`config.mk`:
```
export PLATFORM = asap7
export DESIGN_NAME = rocketcpu_audio_regbank_flat
export DESIGN_NICKNAME = d
export VERILOG_FILES = /design/src/rtl/rocketcpu_audio_regbank_pkg.sv /design/src/rtl/rocketcpu_audio_regbank_if.sv /design/src/rtl/rocketcpu_audio_regbank.sv /design/src/flat_wrapper.sv
export SDC_FILE = /design/constraint.sdc
export NUM_CORES = 2
export LEC_CHECK = 0
export CORE_MARGIN = 1.2
export CORE_UTILIZATION = 30
export CORNER = TC
export CTS_CLUSTER_DIAMETER = 20
export CTS_CLUSTER_SIZE = 30
export DETAILED_ROUTE_END_ITERATION = 10
export DONT_BUFFER_PORTS = 1
export PLACE_DENSITY = 0.46
export SLEW_MARGIN = 20
export SYNTH_ARGS = -nofsm -noshare
export SYNTH_HDL_FRONTEND = slang
export SYNTH_SLANG_ARGS = --single-unit
```
`constraint.sdc`:
```
# times in ps, capacitances in fF
create_clock -name i_wb_clk -period 6830 [get_ports i_wb_clk]
set_input_delay 683 -clock i_wb_clk [delete_from_list [all_inputs] [get_ports i_wb_clk]]
set_output_delay 683 -clock i_wb_clk [all_outputs]
set_load 2 [all_outputs]
```
`src/rtl/rocketcpu_audio_regbank_pkg.sv`:
```
// Shared definitions for the audio parameter register bank: register offsets,
// control/status bit positions, bus state encoding and the byte-lane merge.
package rocketcpu_audio_regbank_pkg;

  // Register offsets relative to BASE_ADDR
  localparam logic [31:0] CTRL_OFFS   = 32'h0000_0100;
  localparam logic [31:0] STATUS_OFFS = 32'h0000_0104;
  localparam logic [31:0] CNT_OFFS    = 32'h0000_0108;

  // CTRL bit positions
  localparam int CTRL_AUTO   = 0;
  localparam int CTRL_COMMIT = 1;

  // STATUS bit positions
  localparam int STAT_PENDING = 0;
  localparam int STAT_DIRTY   = 1;

  typedef enum logic {
    BUS_IDLE = 1'b0,
    BUS_ACK  = 1'b1
  } bus_state_e;

  // Replace each byte of old_w whose lane is enabled with the byte of new_w
  function automatic logic [31:0] byte_merge(input logic [31:0] old_w,
                                             input logic [31:0] new_w,
                                             input logic [3:0]  sel);
    logic [31:0] res;
    res = old_w;
    for (int k = 0; k < 4; k++) begin
      if (sel[k]) res[8*k +: 8] = new_w[8*k +: 8];
    end
    return res;
  endfunction

endpackage

```
`src/rtl/rocketcpu_audio_regbank_if.sv`:
```
// Wishbone classic slave bus as seen by the audio register bank.
interface rocketcpu_audio_regbank_if;
  logic [31:0] adr;
  logic [31:0] dat;
  logic [3:0]  sel;
  logic        we;
  logic        cyc;
  logic [31:0] rdt;
  logic        ack;

  modport master (output adr, dat, sel, we, cyc, input rdt, ack);
  modport slave  (input adr, dat, sel, we, cyc, output rdt, ack);
endinterface

```
`src/rtl/rocketcpu_audio_regbank.sv`:
```
// Wishbone register bank carrying CPU-written control parameters to the audio
// datapath. Writes land in shadow registers; the live set copied to o_param
// only changes on a sample strobe so the DSP always sees a consistent set.
module rocketcpu_audio_regbank
  import rocketcpu_audio_regbank_pkg::*;
#(
  parameter logic [31:0] BASE_ADDR  = 32'h1000_0000,
  parameter int          N_PARAMS   = 16,
  parameter int          N_INPUTS   = 4,
  parameter logic [31:0] INPUT_OFFS = 32'h0001_0000
) (
  input  logic                     i_wb_clk,
  input  logic                     i_wb_rst,
  rocketcpu_audio_regbank_if.slave wb,
  input  logic                     i_sample_strobe,
  input  logic [N_INPUTS*32-1:0]   i_iparam,
  output logic [N_PARAMS*32-1:0]   o_param,
  output logic                     o_commit
);

  logic [31:0]          shadow [N_PARAMS];
  logic [31:0]          live   [N_PARAMS];
  logic [31:0]          snap   [N_INPUTS];
  logic                 auto_en;
  logic                 pending;
  logic                 dirty;
  logic [31:0]          sample_cnt;
  bus_state_e           state;

  logic [31:0]          off;
  logic [N_PARAMS-1:0]  hit_shadow;
  logic [N_INPUTS-1:0]  hit_snap;
  logic                 hit_ctrl;
  logic                 hit_status;
  logic                 hit_cnt;
  logic [31:0]          rd_data;
  logic                 accept;
  logic                 wr_en;
  logic                 do_commit;

  // Address decode and readback mux; unmapped or misaligned addresses read 0
  always_comb begin
    off        = wb.adr - BASE_ADDR;
    hit_ctrl   = (off == CTRL_OFFS);
    hit_status = (off == STATUS_OFFS);
    hit_cnt    = (off == CNT_OFFS);
    rd_data    = '0;
    for (int i = 0; i < N_PARAMS; i++) begin
      hit_shadow[i] = (off == 32'(i * 4));
      if (hit_shadow[i]) rd_data = shadow[i];
    end
    for (int j = 0; j < N_INPUTS; j++) begin
      hit_snap[j] = (off == INPUT_OFFS + 32'(j * 4));
      if (hit_snap[j]) rd_data = snap[j];
    end
    if (hit_ctrl) begin
      rd_data[CTRL_AUTO]   = auto_en;
      rd_data[CTRL_COMMIT] = pending;
    end
    if (hit_status) begin
      rd_data[STAT_PENDING] = pending;
      rd_data[STAT_DIRTY]   = dirty;
    end
    if (hit_cnt) rd_data = sample_cnt;
  end

  // A cycle is taken only from IDLE, so a held cyc is served every other clock
  assign accept    = (state == BUS_IDLE) && wb.cyc;
  assign wr_en     = accept && wb.we;
  assign do_commit = i_sample_strobe && (pending || (auto_en && dirty));

  // Bus FSM: capture read data on accept, then ack for exactly one cycle
  always_ff @(posedge i_wb_clk or posedge i_wb_rst) begin
    if (i_wb_rst) begin
      state  <= BUS_IDLE;
      wb.ack <= 1'b0;
      wb.rdt <= '0;
    end else begin
      case (state)
        BUS_IDLE: begin
          wb.ack <= 1'b0;
          if (wb.cyc) begin
            state  <= BUS_ACK;
            wb.ack <= 1'b1;
            wb.rdt <= rd_data;
          end
        end
        BUS_ACK: begin
          state  <= BUS_IDLE;
          wb.ack <= 1'b0;
        end
        default: begin
          state  <= BUS_IDLE;
          wb.ack <= 1'b0;
        end
      endcase
    end
  end

  // Shadow registers: byte-lane writes from the CPU
  always_ff @(posedge i_wb_clk or posedge i_wb_rst) begin
    if (i_wb_rst) begin
      for (int i = 0; i < N_PARAMS; i++) shadow[i] <= '0;
    end else begin
      for (int i = 0; i < N_PARAMS; i++) begin
        if (wr_en && hit_shadow[i]) shadow[i] <= byte_merge(shadow[i], wb.dat, wb.sel);
      end
    end
  end

  // Commit logic: a same-edge CPU write wins over the commit's clear of
  // dirty/pending, while live still takes the pre-write shadow contents
  always_ff @(posedge i_wb_clk or posedge i_wb_rst) begin
    if (i_wb_rst) begin
      for (int i = 0; i < N_PARAMS; i++) live[i] <= '0;
      auto_en  <= 1'b0;
      pending  <= 1'b0;
      dirty    <= 1'b0;
      o_commit <= 1'b0;
    end else begin
      o_commit <= do_commit;
      if (do_commit) begin
        for (int i = 0; i < N_PARAMS; i++) live[i] <= shadow[i];
        pending <= 1'b0;
        dirty   <= 1'b0;
      end
      if (wr_en && (|hit_shadow)) dirty <= 1'b1;
      if (wr_en && hit_ctrl && wb.sel[0]) begin
        auto_en <= wb.dat[CTRL_AUTO];
        if (wb.dat[CTRL_COMMIT]) pending <= 1'b1;
      end
    end
  end

  // Per-strobe sampling of datapath values and strobe counting
  always_ff @(posedge i_wb_clk or posedge i_wb_rst) begin
    if (i_wb_rst) begin
      for (int j = 0; j < N_INPUTS; j++) snap[j] <= '0;
      sample_cnt <= '0;
    end else if (i_sample_strobe) begin
      for (int j = 0; j < N_INPUTS; j++) snap[j] <= i_iparam[32*j +: 32];
      sample_cnt <= sample_cnt + 32'd1;
    end
  end

  for (genvar i = 0; i < N_PARAMS; i++) begin : g_param
    assign o_param[32*i +: 32] = live[i];
  end

endmodule

```
`src/flat_wrapper.sv`:
```
// flat-port wrapper written by rule: the top's interface ports become plain ports
module rocketcpu_audio_regbank_flat import rocketcpu_audio_regbank_pkg::*;
#(
  parameter logic [31:0] BASE_ADDR  = 32'h1000_0000,
  parameter int          N_PARAMS   = 16,
  parameter int          N_INPUTS   = 4,
  parameter logic [31:0] INPUT_OFFS = 32'h0001_0000
)
  (i_wb_clk, i_wb_rst, i_sample_strobe, i_iparam, o_param, o_commit, wb_adr, wb_dat, wb_sel, wb_we, wb_cyc, wb_rdt, wb_ack);
  rocketcpu_audio_regbank_if wb_i ();
  input  logic i_wb_clk;
  input  logic i_wb_rst;
  input  logic i_sample_strobe;
  input  logic [N_INPUTS*32-1:0] i_iparam;
  output logic [N_PARAMS*32-1:0] o_param;
  output logic o_commit;
  input wire logic [$bits(wb_i.adr)-1:0] wb_adr;
  input wire logic [$bits(wb_i.dat)-1:0] wb_dat;
  input wire logic [$bits(wb_i.sel)-1:0] wb_sel;
  input wire logic [$bits(wb_i.we)-1:0] wb_we;
  input wire logic [$bits(wb_i.cyc)-1:0] wb_cyc;
  output wire logic [$bits(wb_i.rdt)-1:0] wb_rdt;
  output wire logic [$bits(wb_i.ack)-1:0] wb_ack;
  assign wb_i.adr = wb_adr;
  assign wb_i.dat = wb_dat;
  assign wb_i.sel = wb_sel;
  assign wb_i.we = wb_we;
  assign wb_i.cyc = wb_cyc;
  assign wb_rdt = wb_i.rdt;
  assign wb_ack = wb_i.ack;
  rocketcpu_audio_regbank #(.BASE_ADDR(BASE_ADDR), .N_PARAMS(N_PARAMS), .N_INPUTS(N_INPUTS), .INPUT_OFFS(INPUT_OFFS)) u_core (.i_wb_clk(i_wb_clk), .i_wb_rst(i_wb_rst), .wb(wb_i), .i_sample_strobe(i_sample_strobe), .i_iparam(i_iparam), .o_param(o_param), .o_commit(o_commit));
endmodule
```
==> Word level (Yosys, flattened, before mapping) <==
Index checks and enable logic that the tools add are counted.
{ "totals": {"ram_bits": 0, "rom_bits": 0, "output_inout_bits": 546, "in_bits": 201, "regBits": 1221, "elab_cells": 238, "mem_count": 0, "latchBits": 0} }
{ "op_classes": {"bitwise_logic": 1, "div_mod_pow": 0, "mux": 30, "shifts": 0, "addsub": 2, "eq_ne": 22, "order_cmp": 0, "mul": 0, "reduce_logical": 92} }
{ "ops": {"columns": ["op", "n"], "rows": [
  ["$mux W32", 21],
  ["$eq A32 B6 Y1 const B", 8],
  ["$reduce_and A2 Y1", 65],
  ["$eq A32 B17 Y1 const B", 4],
  ["$eq A32 B5 Y1 const B", 4],
  ["$eq A32 B9 Y1 const B", 3],
  ["$eq A32 B4 Y1 const B", 2],
  ["$add A32 B1 Y32 const B", 1],
  ["$eq A32 B3 Y1 const B", 1],
  ["$logic_not A32 Y1", 1],
  ["$sub A32 B29 Y32 const B", 1],
  ["$logic_and A1 B1 Y1", 23],
  ["$reduce_or A16 Y1", 1],
  ["$mux W1", 6],
  ["$mux W2", 2],
  ["$pmux W1 S2", 1],
  ["$reduce_bool A2 Y1", 1],
  ["$logic_or A1 B1 Y1", 1],
  ["$not A1 Y1", 1]
]} }

==> Longest topological paths before layout <==
{ "depth": {"word_depth": 25, "depth_mapped": 13, "mapped_depth_nobuf": 9} }

==> Worst setup path before layout <==
Ideal clock, no wire load.
{ "synth_timing": {"path_type": "input-to-reg", "from": "in i_sample_strobe", "to": "reg u_core.sample_cnt[31]", "n_path_buf": 2, "t_arrival_ps": 1078.3, "setup_ps": 18.9, "required_ps": 6811.1, "path_slack_ps": 5732.8, "stages": 10, "path_cell_list": "BUFx2 -> INVx1 -> OR5x1 -> BUFx3 -> OR5x1 -> OR4x1 -> OR2x2 -> OR4x1 -> OR5x1 -> XOR2x2"} }
{ "synth_lines": {"columns": ["element", "line_no", "source"], "rows": [
  ["start: declaration", "flat_wrapper.sv:13", "input logic i_sample_strobe;"],
  ["end signal: assignment", "rocketcpu_audio_regbank.sv:142", "sample_cnt <= sample_cnt + 32'd1;"],
  ["end: declaration", "rocketcpu_audio_regbank.sv:27", "logic [31:0] sample_cnt;"]
]} }

==> Final worst setup path <==
{ "layout_timing": {"from": "in i_sample_strobe", "to": "reg u_core.live (netlist bit u_core.o_param[74])"} }
{ "layout_between": {"elab_chain_len": 1} }
{ "layout_lines": {"columns": ["element", "line_no", "source"], "rows": [
  ["$logic_and A1 B1 Y1", "rocketcpu_audio_regbank.sv:70", "assign do_commit = i_sample_strobe && (pending || (auto_en && dirty));"],
  ["end: declaration", "rocketcpu_audio_regbank.sv:22", "logic [31:0] live [N_PARAMS];"]
]} }
Every way passes these cells.
A chain may end at the register's enable or synchronous reset.

==> results.cfg <==
[outcome]
outcome = finished, violations left
violations = slew limit

[clock_tree]
insertion_delay_ps = 101
clock_path_buffers = 3
cts_made_buffers = 46
cts_sinks = 1221
hold_buffers = 0
cts_tree = built
cts.repair.resized = 0
clk_pin_slew_ps = 23
cts_max_level = 2
cts_root_buf = BUFx16f
cts_setup_buffers = 0

[sta]
fin_skew_ps = 12.2
slew_viol_final = 82
post-route-period-util = 0.177
min_period_ps = 1211
hold_viol = 0
slew_headroom = -0.324
holdWs_ps = 57.1
setup_tns_ps = 0
rsz0062_at_grt = false
finalSetupViolCount = 0
fmax_ghz = 0.826
worst_pin_slew_ps = 424

[yosys]
syn_inst = 5650
synth_area_um2 = 860
yosysWarnings = 1
avgSynthCellArea_um2 = 0.152
seq_area_frac_synth = 0.538
ys_types = 36
ys_ff_latch = 1221

[die]
row_count = 197
ios = 747
die-area_mm2 = 0.00313
core_mm2 = 0.00284
initial_core_util = 0.303
fp.dieW_um = 56.0
dieHeight_um = 56.0

[placed_design]
dp_hpwl_mm = 26.4
globalplace.congestion = 0.633
io_buffers = 0

[worst_setup_path]
path_class = input pin to flip-flop
required_ps = 6903
endpoint_kind = flip-flop
cp_data_arrival_time_ps = 1284
startpoint_type = input pin
critPathMaxFanout = 99
crit_path_start = i_sample_strobe
rr_startpoint = u_core.pending

[pwr]
vdd_drop_max_mv = 0.319
leakage_nw = 738
p_per_area_mw_per_mm2 = 347
p_total_mw = 0.324

[final_layout]
post-route-util = 0.328
syn_to_final_growth_pct = 8.39
final_common_cell = OA21x2
layout_common_cells = OA21x2 (1255), DFFASRHQNx1 (1221), TIEHIx1 (1221)
diodes = 0
drive_gt1_frac = 0.268
layout.nets = 6785

[min_path]
hold_start = u_core.wb.rdt[18]
min_path_type = flip-flop to flip-flop

[detailed_routing]
dr.pass1.iters = 5
dr.first_iter.drc_count = 1788
wire_per_inst_um = 4.77
vias_per_cell = 8.62
vias = 61900
ant_nets = 0
wl_mm = 34.3
drcViolationCount = 0

[global_route]
grt.total_usage = 0.125
grt_pass1_vias = 49000
grt_max_degree = 160
overflow = 0
grt_pass1_wl_mm = 44.0

[flow_run]
maxCapViolations = 0
-- state kept, by name (all words and copies together), names as in the netlist --
register and cells:
u_core.wb.rdt 32, u_core.sample_cnt 32, u_core.state 1, u_core.auto_en 1
u_core.pending 1, u_core.snap 128, u_core.dirty 1, u_core.o_commit 1
u_core.shadow 512, u_core.o_param 512
-- where the power goes --
group          total, mW  switching (mW)  leakage, nW  internal, mW
Combinational     0.0228          0.0157          491       0.00656
Clock              0.141          0.0708         34.5        0.0703
Sequential         0.160         0.00439          213         0.155
-- metrics by stage --
| step | instance area (µm²) | setup WS (ps) | std cells |
|---|---|---|---|
| finish | 933 | 5619 | 7180 |
| global route | 933 | 5630 | 7180 |
| detailed placement | 908 | 5570 | 7121 |
| CTS | 929 | 5685 | 7172 |
| global placement | 908 | 5559 | 7120 |
| floorplan | 914 | 2712 | 6870 |
-- cells in the mapped netlist --
master / count / share of area
OA21x2: 1255 / 0.15
DFFASRHQNx1: 1221 / 0.54
NAND2x1: 1202 / 0.12
INVx1: 573 / 0.029
BUFx2: 385 / 0.033
AO21x1: 197 / 0.020
AND2x2: 103 / 0.010
OR2x2: 91 / 0.0093
OA211x2: 84 / 0.011
OR3x1: 84 / 0.0085
AO221x1: 73 / 0.012
OR4x1: 66 / 0.0078
OA222x2: 55 / 0.011
OA22x2: 33 / 0.0056
NOR2x1: 32 / 0.0033
AND3x1: 31 / 0.0032
OR5x1: 27 / 0.0037
XOR2x2: 21 / 0.0039
AND4x1: 17 / 0.0020
OAI21x1: 17 / 0.0023
AND5x1: 13 / 0.0018
AOI22x1: 11 / 0.0019
AO32x1: 10 / 0.0014
AOI21x1: 9 / 0.0012
NOR3x1: 8 / 0.0015
OA221x2: 6 / 0.0016
AO22x1: 4 / 0.00061
AO31x2: 4 / 0.0011
OAI22x1: 4 / 0.00068
XNOR2x2: 4 / 0.00075
AO222x2: 2 / 0.00041
AOI211x1: 2 / 0.00041
AOI221x1: 2 / 0.00047
OA33x2: 2 / 0.00034
BUFx3: 1 / 0.00010
TIEHIx1: 1 / 0.000051
-- layout make-up --
cell class / count / area [µm²]
clock inverter: 1 / 0.117
timing repair buffer: 52 / 8.34
tie: 1221 / 53.4
inverter: 573 / 25.2
multi-input combinational: 3469 / 344
tap: 593 / 17.3
sequential: 1221 / 463
clock buffer: 50 / 21.0
fill: 13400 / 1910
-- path summary, 6_finish.rpt --
kind,cells past startpoint,endpoint,slack [ps]
max in group asynchronous,6,u_core.shadow[332],5672
worst min-delay path,1,u_core.wb.rdt[18],57
min in group asynchronous,1,u_core.o_param[425],578
worst max-delay path,6,u_core.o_param[74],5619
worst min register to register,1,u_core.wb.rdt[18],57
worst max register to register,8,u_core.o_param[74],6079
-- metal layers --
metal / wire [µm] / share of wire / global-route usage / vias up
M6: 11 / 0.00032 / 0 / 0
M1: - / - / - / 19300
M2: 11600 / 0.34 / 0.258 / 37200
M5: 1970 / 0.057 / 0.0427 / 24
M3: 16300 / 0.48 / 0.250 / 4584
M7: 0 / 0 / 0 / -
M4: 4420 / 0.13 / 0.0635 / 811
-- worst max-delay path, cell delays in order --
cell,delay [ps]
NAND2x1,23
INVx4,75
BUFx6f,70
BUFx3,119
BUFx3,117
OA21x2,49
-- cell families (layout without fill, tap and decap cells) --
logic type | after synthesis | after routing | share of synthesized area
flops | 1221 | 1221 | 0.538
other cells | 1 | 1221 | 0.0000508
buf+inv | 959 | 676 | 0.0619
simple gates | 1674 | 1674 | 0.174
compound gates | 1770 | 1770 | 0.222
xor+xnor | 25 | 25 | 0.00466
Note: power is estimated with default switching activity, not from simulation.
